### src/rtl/key_scan_ctrl_if.sv
// Key scanner signal bundle: mode/raw keys in, tick, events, toggles and busy out.
interface key_scan_ctrl_if #(
   parameter int N_KEYS = 4
);
   logic [1:0]        MODE;
   logic [N_KEYS-1:0] S_IN;
   logic              CE_OUT;
   logic [N_KEYS-1:0] KEY_OUT;
   logic [N_KEYS-1:0] TOGGLE;
   logic              BUSY;

   modport master (
      output MODE, S_IN,
      input  CE_OUT, KEY_OUT, TOGGLE, BUSY
   );

   modport slave (
      input  MODE, S_IN,
      output CE_OUT, KEY_OUT, TOGGLE, BUSY
   );
endinterface

### src/rtl/key_scan_ctrl.sv
// Debounced key scanner: prescaled sampling tick, per-key shift debounce and a
// single-owner FSM providing single, toggle, repeat and delayed-repeat events.
module key_scan_ctrl #(
   parameter int N_KEYS = 4,
   parameter int PRESC  = 1000,
   parameter int L_BIT  = 4,
   parameter int DELAY  = 8,
   parameter int RATE   = 3
) (
   input logic            CLK,
   input logic            CLR,
   key_scan_ctrl_if.slave bus
);
   localparam int PW   = $clog2(PRESC);
   localparam int OW   = $clog2(N_KEYS);
   localparam int MAXT = (DELAY > RATE) ? DELAY : RATE;
   localparam int CW   = $clog2(MAXT + 1);

   typedef enum logic [1:0] {IDLE, HELD, WAIT, REPEAT} state_t;

   state_t                       state;
   logic [PW-1:0]                presc_cnt;
   logic [CW-1:0]                tick_cnt;
   logic [N_KEYS-1:0][L_BIT-1:0] shreg;
   logic [N_KEYS-1:0][L_BIT-1:0] shreg_next;
   logic [N_KEYS-1:0]            held_next;
   logic [N_KEYS-1:0]            held_prev;
   logic [N_KEYS-1:0]            press;
   logic [OW-1:0]                owner;
   logic [OW-1:0]                grant_idx;
   logic [N_KEYS-1:0]            key_out;
   logic [N_KEYS-1:0]            toggle;
   logic                         ce;

   assign ce = (presc_cnt == PW'(PRESC - 1));

   // held_next is the debounced level this tick will commit; only meaningful when ce is high.
   // NOTE: grant_idx is defaulted before the priority loop so no latch is inferred.
   always_comb begin
      grant_idx = '0;
      for (int k = 0; k < N_KEYS; k++) begin
         shreg_next[k] = {shreg[k][L_BIT-2:0], bus.S_IN[k]};
         held_next[k]  = &shreg_next[k];
         held_prev[k]  = &shreg[k];
      end
      press = held_next & ~held_prev;
      for (int k = N_KEYS - 1; k >= 0; k--) begin
         if (press[k]) grant_idx = OW'(k);
      end
   end

   always_ff @(posedge CLK) begin
      if (CLR) begin
         // NOTE: the debounce array is a bank of plain flops, so it is cleared with everything else.
         state     <= IDLE;
         presc_cnt <= '0;
         tick_cnt  <= '0;
         shreg     <= '0;
         owner     <= '0;
         key_out   <= '0;
         toggle    <= '0;
      end else begin
         // NOTE: non-blocking throughout; the default low makes every key_out pulse one CLK wide.
         key_out   <= '0;
         presc_cnt <= ce ? '0 : presc_cnt + 1'b1;
         if (ce) begin
            shreg <= shreg_next;
            if (state == IDLE) begin
               if (|press) begin
                  owner              <= grant_idx;
                  key_out[grant_idx] <= 1'b1;
                  tick_cnt           <= '0;
                  case (bus.MODE)
                     2'b00: state <= HELD;
                     2'b01: begin
                        toggle[grant_idx] <= ~toggle[grant_idx];
                        state             <= HELD;
                     end
                     2'b10:   state <= REPEAT;
                     default: state <= WAIT;
                  endcase
               end
            end else if (!held_next[owner]) begin
               // Release wins over a repeat falling due on the same tick.
               state    <= IDLE;
               tick_cnt <= '0;
            end else if (state == WAIT) begin
               if (tick_cnt == CW'(DELAY - 1)) begin
                  key_out[owner] <= 1'b1;
                  tick_cnt       <= '0;
                  state          <= REPEAT;
               end else begin
                  tick_cnt <= tick_cnt + 1'b1;
               end
            end else if (state == REPEAT) begin
               if (tick_cnt == CW'(RATE - 1)) begin
                  key_out[owner] <= 1'b1;
                  tick_cnt       <= '0;
               end else begin
                  tick_cnt <= tick_cnt + 1'b1;
               end
            end
         end
      end
   end

   assign bus.CE_OUT  = ce;
   assign bus.KEY_OUT = key_out;
   assign bus.TOGGLE  = toggle;
   assign bus.BUSY    = (state != IDLE);
endmodule

### src/flat_wrapper.sv
// flat-port wrapper written by rule: the top's interface ports become plain ports
module key_scan_ctrl_flat 
#(
   parameter int N_KEYS = 4,
   parameter int PRESC  = 1000,
   parameter int L_BIT  = 4,
   parameter int DELAY  = 8,
   parameter int RATE   = 3
)
  (CLK, CLR, bus_MODE, bus_S_IN, bus_CE_OUT, bus_KEY_OUT, bus_TOGGLE, bus_BUSY);
  key_scan_ctrl_if #(.N_KEYS(N_KEYS)) bus_i ();
  input logic CLK;
  input logic CLR;
  input wire logic [$bits(bus_i.MODE)-1:0] bus_MODE;
  input wire logic [$bits(bus_i.S_IN)-1:0] bus_S_IN;
  output wire logic [$bits(bus_i.CE_OUT)-1:0] bus_CE_OUT;
  output wire logic [$bits(bus_i.KEY_OUT)-1:0] bus_KEY_OUT;
  output wire logic [$bits(bus_i.TOGGLE)-1:0] bus_TOGGLE;
  output wire logic [$bits(bus_i.BUSY)-1:0] bus_BUSY;
  assign bus_i.MODE = bus_MODE;
  assign bus_i.S_IN = bus_S_IN;
  assign bus_CE_OUT = bus_i.CE_OUT;
  assign bus_KEY_OUT = bus_i.KEY_OUT;
  assign bus_TOGGLE = bus_i.TOGGLE;
  assign bus_BUSY = bus_i.BUSY;
  key_scan_ctrl #(.N_KEYS(N_KEYS), .PRESC(PRESC), .L_BIT(L_BIT), .DELAY(DELAY), .RATE(RATE)) u_core (.CLK(CLK), .CLR(CLR), .bus(bus_i));
endmodule
### config.mk
export PLATFORM = asap7
export DESIGN_NAME = key_scan_ctrl_flat
export DESIGN_NICKNAME = d
export VERILOG_FILES = /design/src/rtl/key_scan_ctrl_if.sv /design/src/rtl/key_scan_ctrl.sv /design/src/flat_wrapper.sv
export SDC_FILE = /design/constraint.sdc
export NUM_CORES = 1
export LEC_CHECK = 0
export BUFFER_PORTS_ARGS = -buffer_cell BUFx2_ASAP7_75t_R
export CELL_PAD_IN_SITES_DETAIL_PLACEMENT = 1
export CELL_PAD_IN_SITES_GLOBAL_PLACEMENT = 1
export CORE_MARGIN = 3
export CORE_UTILIZATION = 35
export CORNER = TC
export DETAILED_ROUTE_END_ITERATION = 6
export PLACE_DENSITY_LB_ADDON = 0.1
export SKIP_CTS_REPAIR_TIMING = 1
export SYNTH_ARGS = -nofsm -noshare
export SYNTH_HDL_FRONTEND = slang
export SYNTH_SLANG_ARGS = --single-unit
export TNS_END_PERCENT = 20
### constraint.sdc
# times in ps, capacitances in fF
create_clock -name CLK -period 950 [get_ports CLK]
set_clock_uncertainty 20 [all_clocks]
set_input_delay 47.5 -clock CLK [delete_from_list [all_inputs] [get_ports CLK]]
set_output_delay 47.5 -clock CLK [all_outputs]
set_load 0.5 [all_outputs]
==> results of run 1 <==
-- state kept, by name (all words and copies together), names as in the netlist --
signal	cells
u_core.bus.TOGGLE	4
u_core.shreg	16
u_core.bus.KEY_OUT	4
u_core.presc_cnt	10
u_core.state	2
u_core.tick_cnt	4
u_core.owner	2
-- final timing paths --
path	endpoint	cells after the start
worst min register to register	u_core.presc_cnt[2]	2
worst max register to register	u_core.bus.TOGGLE[0]	7
worst min-delay path	u_core.state[1]	3
worst max-delay path	bus_CE_OUT	5
-- cells in the mapped netlist (2+ instances only) --
cell and count:
BUFx2_ASAP7_75t_R 7, NOR2x1_ASAP7_75t_R 4, DFFHQNx1_ASAP7_75t_R 42, AO32x1_ASAP7_75t_R 3, OR4x1_ASAP7_75t_R 3, NAND2x1_ASAP7_75t_R 18, AND5x1_ASAP7_75t_R 3, OR4x2_ASAP7_75t_R 4
OA21x2_ASAP7_75t_R 9, AND4x1_ASAP7_75t_R 3, OR2x2_ASAP7_75t_R 8, AOI21x1_ASAP7_75t_R 5, OR2x4_ASAP7_75t_R 2, AND3x1_ASAP7_75t_R 10, OR5x1_ASAP7_75t_R 7, AO33x2_ASAP7_75t_R 2
OR3x1_ASAP7_75t_R 24, AND2x2_ASAP7_75t_R 14, OA211x2_ASAP7_75t_R 19, AO21x1_ASAP7_75t_R 6, AOI211x1_ASAP7_75t_R 2, OAI21x1_ASAP7_75t_R 6, INVx1_ASAP7_75t_R 38
-- critical path, stage by stage, from the launching register on --
cell                  delay [ps]
DFFHQNx1_ASAP7_75t_R          70
OR4x1_ASAP7_75t_R             42
OR3x1_ASAP7_75t_R             53
OR2x2_ASAP7_75t_R             54
INVx1_ASAP7_75t_R             68
BUFx2_ASAP7_75t_R             38
-- cells by family after synthesis --
logic type / count (synthesis) / synth area share (%)
flip-flops: 42 / 39.9
AND/OR/NAND/NOR: 103 / 31.7
buffers and inverters: 47 / 7.75
XOR/XNOR: 1 / 0.523
AO/OA/AOI/OAI: 54 / 20.2
-- routing by layer --
layer | vias to the layer above | routed length [µm] | global-route usage, %
M1 | 902 | - | -
M2 | 1214 | 286 | 7.80
M3 | 73 | 279 | 5.91
M4 | 14 | 42 | 1.28
M5 | 0 | 17 | 1.03
M6 | 0 | 0 | 0
M7 | - | 0 | 0
-- area by class of cell --
class | instances | area share [%]
clock buffer | 7 | 3.58
clock inverter | 1 | 0.211
tap | 66 | 5.57
inverter | 39 | 4.98
multi-input combinational | 158 | 46.4
sequential | 42 | 35.4
timing repair buffer | 18 | 3.80
-- metrics by stage --
stage                     total power [W]  area (µm²)
after CTS                        0.000102        34.5
final                            0.000101        34.6
after global placement          0.0000581        33.2
after detailed placement        0.0000581        33.2
after floorplan                 0.0000573        30.7
after global routing             0.000104        34.6
-- power by group through the flow --
stage                     combinational, W  clock [W]  sequential (W)
after floorplan                 0.00000239          0       0.0000549
final                           0.00000312  0.0000455       0.0000525
after global placement          0.00000310          0       0.0000550
after global routing            0.00000334  0.0000481       0.0000525
after CTS                       0.00000310  0.0000462       0.0000525
after detailed placement        0.00000309          0       0.0000550
==> qor_table.md, run 1 <==
| Item | This run | Unit |
|:---|:---|:---|
| Outcome | completed | - |
| Max FO, Critical Path | 17 | - |
| Flip-flop and latch count after synthesis | 42 | - |
| VDD IR max | 0.734 | mV |
| R2R Setup Slk | 539 | ps |
| Worst Path Class, Setup | reg -> out | - |
| Finish-stage setup viols | 0 | - |
| Signed area change from the synthesized netlist to the final layout | 12.7 | % |
| Logic pwr share | 3.1 | % |
| Placed instance count | 322 | - |
| Maximum capacitance violations | 0 | - |
| Clock network fraction of design power | 45.0 | % |
| Synth warn | 1 | - |
| Worst-case clock buffer depth | 2 | - |
| Number of filler instances in the final layout | 531 | - |
| Total Nets Final | 272 | - |
| Total Wirelength | 626 | µm |
| Via density per instance | 6.66 | - |
| GR Overflow Total | 0 | - |
| Clock transition at the register clock pins on the worst setup and hold paths after CTS | 43 | ps |
| Clock tree from TritonCTS | built | - |
| Count of inserted antenna diode cells | 0 | - |
| Core area | 82.8 | µm² |
| Sort of element at the end of the critical path | output pin | - |
| Switching share of total power | 20.8 | % |
| Max Slew Vio Count | 0 | - |
| GP Congestion | 0.554 | - |
| Setup repair after global routing missed its margin | false | - |
| Transition time at the pin with the least slew margin | 179 | ps |
| Leading cell type in the layout, fill and taps excluded | DFFHQNx1_ASAP7_75t_R | - |
| Distinct cell type count of the synthesized netlist | 31 | - |
| Startpoint of the most critical setup path | u_core.presc_cnt[8] | - |
| F_max | 2190 | MHz |
| DRT antenna net count | 0 | - |
| Crit path required time | 883 | ps |
| Final hold slack | 6.53 | ps |
| Pre-CTS WS | 543 | ps |
| Vias in the first global route | 2,042 | - |
| Die extent in y | 15.4 | µm |
| Final worst path period share | 48.1 | % |
| Largest net degree at the start of global routing | 31 | - |
| Final Instance Count excl. Fillers | 331 | - |
| Chip width | 15.4 | µm |
| Minimum clock period after layout | 457 | ps |
| Biggest area consumer among synthesized cells | DFFHQNx1_ASAP7_75t_R | - |
| Total net switching power | 0.0000210 | W |
| Proportion of netlist area held by the largest area contributor | 39.9 | % |
| Mapped Avg Cell Area | 0.124 | µm² |
| Violation count after the first detailed-routing iteration | 27 | - |
| GRT Util Overall | 3.29 | % |
| Clock sinks | 42 | - |
| Half-perimeter wire length after detailed placement | 470 | µm |
| Min setup slack post-route | 493 | ps |
| Post-layout util | 41.8 | % |
| Worst path arrival time | 389 | ps |
| Share of layout cells above drive strength 1 | 33.6 | % |
| IO Pins | 18 | - |
| Area of all sequential standard cells | 12.2 | µm² |
| CTS H-tree lvls | 2 | - |
| Area of combinational cells with multiple inputs | 16.1 | µm² |
| Post-synth design cell area | 30.7 | µm² |
| Number of placement rows | 33 | - |
| Top library cells by usage in the layout, fill and taps aside | DFFHQNx1_ASAP7_75t_R, INVx1_ASAP7_75t_R, OR3x1_ASAP7_75t_R | - |
| Port Buf Inserts | 17 | - |
| First-pass GRT wire length | 1020 | µm |
| Register area share after synthesis | 39.9 | % |
| Initial Utilization | 37.1 | % |
| Beginning of the worst hold path | CLR | - |
| Internal power | 0.0000801 | W |
| Setup TNS | 0 | ps |
| Async set-reset flop share out of synthesis | 0 | % |
| Max-slew headroom | 44.0 | % |
| Via count | 2,203 | - |
| Number of iterations in the first detailed-routing pass | 4 | - |
| Number of buffers created by CTS | 5 | - |
| Net count after synthesis | 255 | - |
| Post-route DRC violation count | 0 | - |
| Sequential share of power | 51.9 | % |
| Nature of the critical path startpoint | register | - |
| Primary flip-flop cell chosen by synthesis mapping | DFFHQNx1_ASAP7_75t_R | - |
| CTS Root Buffer Type | BUFx2_ASAP7_75t_R | - |
| Power density over the cells | 2930 | mW/mm² |
| Type of the most critical hold path | in -> reg | - |
| Lkg Pwr | 33.2 | nW |
| Endpoints failing hold | 0 | - |
| Worst skew pair latency | 57 | ps |
| Post-synthesis cell count | 247 | - |
| Routed wire per std cell | 1.89 | µm |
| Startpoint of the worst register-to-register path | u_core.presc_cnt[8] | - |
| Ranking of synthesized cells by area | DFFHQNx1_ASAP7_75t_R, OA211x2_ASAP7_75t_R, OR3x1_ASAP7_75t_R, INVx1_ASAP7_75t_R, NAND2x1_ASAP7_75t_R | - |
| Die area | 236 | µm² |
(Power assumes the default switching activity.)
==> inputs of run 2 (changes only) <==
clock period = 450 ps   (was 950 ps; I/O delays follow)
==> run 2 against run 1 <==
Effect of this change:
- die area did not move
- worst hold slack got worse by 2.7 ps
- global-route usage rose by 0.090 points
- design area rose by 1.3%
- routed wire length rose by 2.1%
- sequential share of layout area fell by 0.47 points
- power rose by 91%
- clock-buffer cell count did not move
- first-iteration DRC count rose by 85%
- largest power group unchanged
==> qor_table.md, run 2 (same netlist as run 1, synthesis figures left out) <==
| Item | This run | Unit | vs previous |
|:---|:---|:---|:---|
| Signed area change from the synthesized netlist to the final layout | 14.2 | % |  |
| Max Slew Vio Count | 0 | - | unchanged |
| Internal power | 0.000150 | W | +87% |
| Number of placement rows | 33 | - | unchanged |
| Clock sinks | 42 | - | unchanged |
| Post-route DRC violation count | 0 | - | unchanged |
| Outcome | completed | - |  |
| Max FO, Critical Path | 15 | - | -2 |
| Clock network fraction of design power | 38.6 | % | -6.4 points |
| Worst skew pair latency | 57 | ps | about the same |
| Via density per instance | 6.37 | - | -4.3% |
| Top library cells by usage in the layout, fill and taps aside | DFFHQNx1_ASAP7_75t_R, INVx1_ASAP7_75t_R, BUFx2_ASAP7_75t_R | - |  |
| DRT antenna net count | 0 | - | unchanged |
| Final Instance Count excl. Fillers | 342 | - | +3.3% |
| Largest net degree at the start of global routing | 31 | - | unchanged |
| Largest register FFs | 16 | - | unchanged |
| Total Wirelength | 639 | µm | +2.1% |
| Minimum clock period after layout | 379 | ps |  |
| Power density over the cells | 5510 | mW/mm² | +88% |
| M4 routed WL | 41 | µm | -2.4% |
| Largest register by flop count | u_core.shreg | - |  |
| GP Congestion | 0.545 | - | -1.7% |
| IO Pins | 18 | - | unchanged |
| WL M2 | 306 | µm | +7.0% |
| Endpoints failing hold | 0 | - | unchanged |
| Clock transition at the register clock pins on the worst setup and hold paths after CTS | 42 | ps | about the same |
| Critical path buffer and inverter count | 3 | - | +1 |
| GR Overflow Total | 0 | - | unchanged |
| CTS Root Buffer Type | BUFx2_ASAP7_75t_R | - |  |
| Post-layout util | 42.3 | % | +0.56 points |
| Routed wire per std cell | 1.87 | µm | -1.2% |
| Switching share of total power | 22.2 | % | +1.5 points |
| Initial Utilization | 37.1 | % | unchanged |
| Violation count after the first detailed-routing iteration | 50 | - | +85% |
| Maximum capacitance violations | 0 | - | unchanged |
| Total net switching power | 0.0000429 | W | +100% |
| Clock tree from TritonCTS | built | - |  |
| First-pass GRT wire length | 1040 | µm | +2.1% |
| Setup TNS | 0 | ps | unchanged |
| Port Buf Inserts | 17 | - | unchanged |
| Die area | 236 | µm² | unchanged |
| Lkg Pwr | 33.6 | nW | +1.3% |
| Core area | 82.8 | µm² | unchanged |
| Type of the most critical hold path | in -> reg | - |  |
| Sequential share of power | 57.4 | % | +5.5 points |
| VDD IR max | 2.02 | mV | +180% |
| Logic pwr share | 4.0 | % | +0.9 points |
| F_max | 2640 | MHz |  |
| Nature of the critical path startpoint | register | - |  |
| Slowest-stage cell, CP | DFFHQNx1_ASAP7_75t_R | - |  |
| CTS H-tree lvls | 2 | - | unchanged |
| Via count | 2,179 | - | -1.1% |
| Max-slew headroom | 43.1 | % | -0.93 points |
| Largest delay contributor family on the critical path | simple AND/OR/NAND/NOR gates | - |  |
| Biggest cell delay along the critical path | 70 | ps | about the same |
| Transition time at the pin with the least slew margin | 182 | ps | +2.97 ps |
| Worst path arrival time | 337 | ps | -53 ps |
| Sort of element at the end of the critical path | output pin | - |  |
| WL M3 | 276 | µm | -1.1% |
| Crit path required time | 408 | ps | -475 ps |
| Half-perimeter wire length after detailed placement | 471 | µm | +0.15% |
| Number of iterations in the first detailed-routing pass | 2 | - | -2 |
| Final worst path period share | 84.2 | % |  |
| Vias in the first global route | 2,090 | - | +2.4% |
| Finish-stage setup viols | 0 | - | unchanged |
| Share of layout cells above drive strength 1 | 36.2 | % | +2.6 points |
| Chip width | 15.4 | µm | unchanged |
| Worst-case clock buffer depth | 2 | - | unchanged |
| Setup repair after global routing missed its margin | false | - |  |
| GRT Util Overall | 3.38 | % | +0.090 points |
| Die extent in y | 15.4 | µm | unchanged |
| Count of inserted antenna diode cells | 0 | - | unchanged |
| Leading cell type in the layout, fill and taps excluded | DFFHQNx1_ASAP7_75t_R | - |  |
| Number of buffers created by CTS | 5 | - | unchanged |
| Worst Path Class, Setup | reg -> out | - |  |
| Worst-path cell chain | OR4x1 -> OR3x1 -> OR2x2 -> INVx1 -> BUFx3 -> BUFx2 | - |  |
| Total Nets Final | 283 | - | +4.0% |
| Largest registers in the final layout | u_core.shreg (16), u_core.presc_cnt (10) | - |  |
| Placed instance count | 324 | - | +0.62% |
[run 2: cell count changes in the layout (fill, tap and decap cells not counted), sizes merged]
cell,previous run,this run
BUF,25,36
[run 2: area by class of cell]
type / count / area, µm²
Tap cell: 66 / 1.92
Fill cell: 532 / 47.7
Clock inverter: 1 / 0.0729
Multi-Input combinational cell: 158 / 16.1
Timing Repair Buffer: 29 / 2.14
Clock buffer: 7 / 0.875
Sequential cell: 42 / 12.2
Inverter: 39 / 1.72
[run 2: worst reg2reg max path, stage delays in order (launching register included)]
cell and delay [ps]:
DFFHQNx1_ASAP7_75t_R 70, OR4x1_ASAP7_75t_R 43, OR3x1_ASAP7_75t_R 32, OR2x2_ASAP7_75t_R 44
AO21x1_ASAP7_75t_R 44, AOI21x1_ASAP7_75t_R 30, AND5x1_ASAP7_75t_R 45, AO21x2_ASAP7_75t_R 22
[run 2: through the flow]
stage	cell area, µm²	total power, W	hold WS (ps)	setup slack, ps
2_1_floorplan	30.7	0.000121	16.3	131
3_3_place_gp	33.4	0.000123	33.5	93.4
3_5_place_dp	33.4	0.000122	34.2	89.5
4_1_cts	34.3	0.000194	-35.1	68.7
5_1_grt	35.0	0.000198	2.76	52.8
6_report	35.0	0.000193	3.82	71.0
[run 2: per-layer routing]
| metal | vias to the layer above | part of all wire, % | track usage, % |
|---|---|---|---|
| M1 | 924 | - | - |
| M2 | 1179 | 48 | 8.12 |
| M3 | 62 | 43 | 6.08 |
| M4 | 14 | 6.4 | 1.44 |
| M5 | 0 | 2.2 | 0.806 |
| M6 | 0 | 0 | 0 |
| M7 | - | 0 | 0 |
[run 2: power groups by stage]
stage | registers, W | logic, W | clock network [W]
after global routing | 0.000111 | 0.00000831 | 0.0000791
final | 0.000111 | 0.00000773 | 0.0000746
after CTS | 0.000111 | 0.00000647 | 0.0000763
after detailed placement | 0.000116 | 0.00000642 | 0
after floorplan | 0.000116 | 0.00000503 | 0
after global placement | 0.000116 | 0.00000652 | 0
[run 2: worst paths after layout]
path | slack, ps | from | cells after the start | end
hold / removal | 4 | bus_MODE[1] | 5 | u_core.bus.TOGGLE[3]
setup reg to reg | 87 | u_core.presc_cnt[8] | 7 | u_core.tick_cnt[2]
setup / recovery | 71 | u_core.presc_cnt[8] | 6 | bus_CE_OUT
hold reg to reg | 45 | u_core.bus.TOGGLE[2] | 2 | u_core.bus.TOGGLE[2]
==> inputs of run 3 (changes only) <==
ABC_AREA = 1   (was unset)
clock period = 388 ps   (was 450 ps; I/O delays follow)
==> run 3 against run 2 <==
Effect of this change:
- cell count is 20% higher
- design area rose by 21%
- first-iteration DRC count fell by 60%
- register-to-register slack got worse by 49 ps
- non-clock buffer count up 10
- clock-buffer cell count did not move
- via count is 8.4% higher
- clock power is 17% higher
==> qor_table.md, run 3 <==
| Item | This run | Unit | vs previous |
|:---|:---|:---|:---|
| Worst-path cell chain | INVx4 -> NOR2x2 -> NAND3x2 -> OAI21x1 -> OAI21x1 -> NOR2x2 -> NOR2x2 -> NAND2x1 -> AOI21x1 -> BUFx2 | - |  |
| Final worst path period share | 90.1 | % |  |
| Largest registers in the final layout | u_core.shreg (16), u_core.presc_cnt (10) | - |  |
| End of the worst hold path | u_core.state[1] | - |  |
| GP Congestion | 0.543 | - | -0.26% |
| Top post-synthesis cells by count | INVx1_ASAP7_75t_R, DFFHQNx1_ASAP7_75t_R, NAND2x1_ASAP7_75t_R, NOR2x1_ASAP7_75t_R, AOI21x1_ASAP7_75t_R | - |  |
| Placed instance count | 383 | - | +18% |
| Outcome | completed | - |  |
| Violation count after the first detailed-routing iteration | 20 | - | -60% |
| Sequential share of power | 56.7 | % | -0.7 points |
| Biggest area consumer among synthesized cells | DFFHQNx1_ASAP7_75t_R | - |  |
| Internal power | 0.000174 | W | +16% |
| Slowest-stage cell, CP | DFFHQNx1_ASAP7_75t_R | - |  |
| Endpoints failing hold | 0 | - | unchanged |
| Port Buf Inserts | 17 | - | unchanged |
| Post-synth design cell area | 36.9 | µm² | +20% |
| Destination of the worst register-to-register timing path | u_core.tick_cnt[2] | - |  |
| Most frequently used cell type in the post-synthesis netlist | INVx1_ASAP7_75t_R | - |  |
| DRT antenna net count | 0 | - | unchanged |
| Clock network fraction of design power | 38.7 | % | about the same |
| Total Nets Final | 345 | - | +22% |
| Net count after synthesis | 305 | - | +20% |
| Primary flip-flop cell chosen by synthesis mapping | DFFHQNx1_ASAP7_75t_R | - |  |
| Clock sinks | 42 | - | unchanged |
| Clock tree from TritonCTS | built | - |  |
| First-pass GRT wire length | 1110 | µm | +7.5% |
| Top library cells by usage in the layout, fill and taps aside | INVx1_ASAP7_75t_R, BUFx2_ASAP7_75t_R, DFFHQNx1_ASAP7_75t_R | - |  |
| Sort of element at the end of the critical path | register | - |  |
| Post-route design area | 42.5 | µm² | +21% |
| Post-route DRC violation count | 0 | - | unchanged |
| Power density over the cells | 5320 | mW/mm² | -3.5% |
| Distinct cell type count of the synthesized netlist | 28 | - | -9.7% |
| Lkg Pwr | 36.6 | nW | +9.0% |
| GRT Util Overall | 3.21 | % | -0.18 points |
| Number of buffers created by CTS | 5 | - | unchanged |
| M4 routed WL | 33 | µm | -20% |
| Worst reg-to-reg path cell count | 10 | - | +3 |
| Flip-flop and latch count after synthesis | 42 | - | unchanged |
| Chip width | 16.3 | µm | +5.9% |
| Worst Path Class, Setup | reg -> reg | - |  |
| Largest register FFs | 16 | - | unchanged |
| Setup repair after global routing missed its margin | false | - |  |
| Share of layout cells above drive strength 1 | 25.1 | % | -11 points |
| Switching share of total power | 22.8 | % | +0.57 points |
| CTS Root Buffer Type | BUFx2_ASAP7_75t_R | - |  |
| Core area | 102 | µm² | +23% |
| Final Instance Count excl. Fillers | 412 | - | +20% |
| Async set-reset flop share out of synthesis | 0 | % | unchanged |
| F_max | 2860 | MHz |  |
| Transition time at the pin with the least slew margin | 113 | ps | -69.4 ps |
| Via count | 2,362 | - | +8.4% |
| Max Slew Vio Count | 0 | - | unchanged |
| Signed area change from the synthesized netlist to the final layout | 15.0 | % |  |
| Number of iterations in the first detailed-routing pass | 2 | - | unchanged |
| Vias in the first global route | 2,296 | - | +9.9% |
| Max-slew headroom | 64.8 | % | +22 points |
| Minimum clock period after layout | 350 | ps |  |
| Leading cell type in the layout, fill and taps excluded | INVx1_ASAP7_75t_R | - |  |
| Startpoint of the worst register-to-register path | u_core.owner[1] | - |  |
| Max FO, Critical Path | 6 | - | -9 |
| Via density per instance | 5.73 | - | -10% |
| Worst skew pair latency | 57 | ps | about the same |
| WL M2 | 314 | µm | +2.6% |
| Count of inserted antenna diode cells | 0 | - | unchanged |
| Clock transition at the register clock pins on the worst setup and hold paths after CTS | 43 | ps | about the same |
| Ranking of synthesized cells by area | DFFHQNx1_ASAP7_75t_R, NAND2x1_ASAP7_75t_R, NOR2x1_ASAP7_75t_R, NAND3x1_ASAP7_75t_R, INVx1_ASAP7_75t_R | - |  |
| IO Pins | 18 | - | unchanged |
| Proportion of netlist area held by the largest area contributor | 33.2 | % | -6.8 points |
| WL M3 | 327 | µm | +18% |
| CTS H-tree lvls | 2 | - | unchanged |
| Worst-case clock buffer depth | 2 | - | unchanged |
| Register area share after synthesis | 33.2 | % | -6.8 points |
| Logic pwr share | 4.6 | % | +0.6 points |
| Final Power | 0.000226 | W | +17% |
| Number of placement rows | 37 | - | +12% |
| Most frequent CP cell | NOR2x2_ASAP7_75t_R | - |  |
| GR Overflow Total | 0 | - | unchanged |
| Hold-critical path depth | 6 | - | +1 |
| Mapped Avg Cell Area | 0.124 | µm² | +0.12% |
| Total net switching power | 0.0000515 | W | +20% |
| Routed wire per std cell | 1.67 | µm | -11% |
| Post-synthesis cell count | 297 | - | +20% |
| Beginning of the worst hold path | bus_MODE[1] | - |  |
| Setup TNS | 0 | ps | unchanged |
| Initial Utilization | 36.2 | % | -0.85 points |
| R2R Setup Slk | 38 | ps | -49 ps |
| Synth warn | 1 | - | unchanged |
| Die extent in y | 16.3 | µm | +5.9% |
| Placed cell areas | 40.0 | µm² | +20% |
| Worst path arrival time | 375 | ps | +38 ps |
| Crit path required time | 413 | ps | +6 ps |
| Largest net degree at the start of global routing | 20 | - | -35% |
| Die area | 265 | µm² | +12% |
| Total Wirelength | 688 | µm | +7.7% |
| Largest register by flop count | u_core.shreg | - |  |
| Type of the most critical hold path | in -> reg | - |  |
| Half-perimeter wire length after detailed placement | 554 | µm | +18% |
| VDD IR max | 1.23 | mV | -39% |
| Biggest cell delay along the critical path | 81 | ps | +10 ps |
| Nature of the critical path startpoint | register | - |  |
| Finish-stage setup viols | 0 | - | unchanged |
| Maximum capacitance violations | 0 | - | unchanged |
## run 3: cell count changes in the layout (fill, tap and decap cells not counted), moves of 13 or more
| cell | delta |
|---|---|
| OR3x1_ASAP7_75t_R | -21 |
| NAND3x1_ASAP7_75t_R | +15 |
| AOI21x1_ASAP7_75t_R | +14 |
| NOR2x1_ASAP7_75t_R | +27 |
| NAND2x1_ASAP7_75t_R | +13 |
| INVx1_ASAP7_75t_R | +18 |
| OA211x2_ASAP7_75t_R | -17 |
## run 3: final cells by class
| class | instances | area [µm²] |
|---|---|---|
| Sequential cell | 42 | 12.2 |
| Fill cell | 662 | 59.5 |
| Timing Repair Buffer | 39 | 2.86 |
| Multi-Input combinational cell | 189 | 21.5 |
| Clock inverter | 1 | 0.0729 |
| Tap cell | 74 | 2.16 |
| Clock buffer | 7 | 0.875 |
| Inverter | 60 | 2.73 |
## run 3: worst max-delay path by stage
stage | start | to | slack, ps | depth (start not counted)
after CTS | u_core.owner[1] | u_core.tick_cnt[1] | 56 | 9
final | u_core.owner[1] | u_core.tick_cnt[2] | 38 | 10
after floorplan | u_core.owner[0] | u_core.tick_cnt[0] | 80 | 8
after detailed placement | u_core.owner[1] | u_core.tick_cnt[1] | 62 | 9
after global placement | u_core.owner[1] | u_core.tick_cnt[1] | 68 | 9
after global routing | u_core.owner[1] | u_core.tick_cnt[2] | 28 | 10
## run 3: critical path: cells and delay by family, from the launching register on
family | cells | cell delay, ps
flops | 1 | 81
simple gates | 5 | 114
compound gates | 3 | 81
buf+inv | 2 | 38
## run 3: power groups by stage
stage	clock, W	sequential, W	combinational [W]
finish	0.0000874	0.000128	0.0000104
global route	0.0000932	0.000128	0.0000112
floorplan	0	0.000134	0.00000568
global placement	0	0.000134	0.00000763
detailed placement	0	0.000134	0.00000765
CTS	0.0000896	0.000128	0.00000767
## run 3: through the flow
stage               util [%]  setup slack, ps  hold slack [ps]
floorplan                  -             80.2             7.98
global placement        39.2             67.8             26.8
detailed placement      39.2             62.2             27.6
CTS                     40.1             55.8            -43.5
global route            41.6             28.0             4.64
finish                  41.6             38.3             5.48
## run 3: kinds of logic after synthesis
kind of cell | Yosys count | share of synthesized area, %
xor gates and xnor gates | 2 | 0.869
AOI/OAI and AO/OA | 70 | 22.4
and+or+nand+nor | 117 | 35.0
buffers and inverters | 66 | 8.57
DFF | 42 | 33.2
## run 3: layer usage
| layer | track usage (%) | up-vias | share of wire, % |
|---|---|---|---|
| M7 | 0 | - | 0 |
| M3 | 6.32 | 57 | 48 |
| M6 | 0 | 0 | 0 |
| M4 | 1.14 | 16 | 4.8 |
| M2 | 7.25 | 1260 | 46 |
| M5 | 0.765 | 0 | 1.9 |
| M1 | - | 1029 | - |
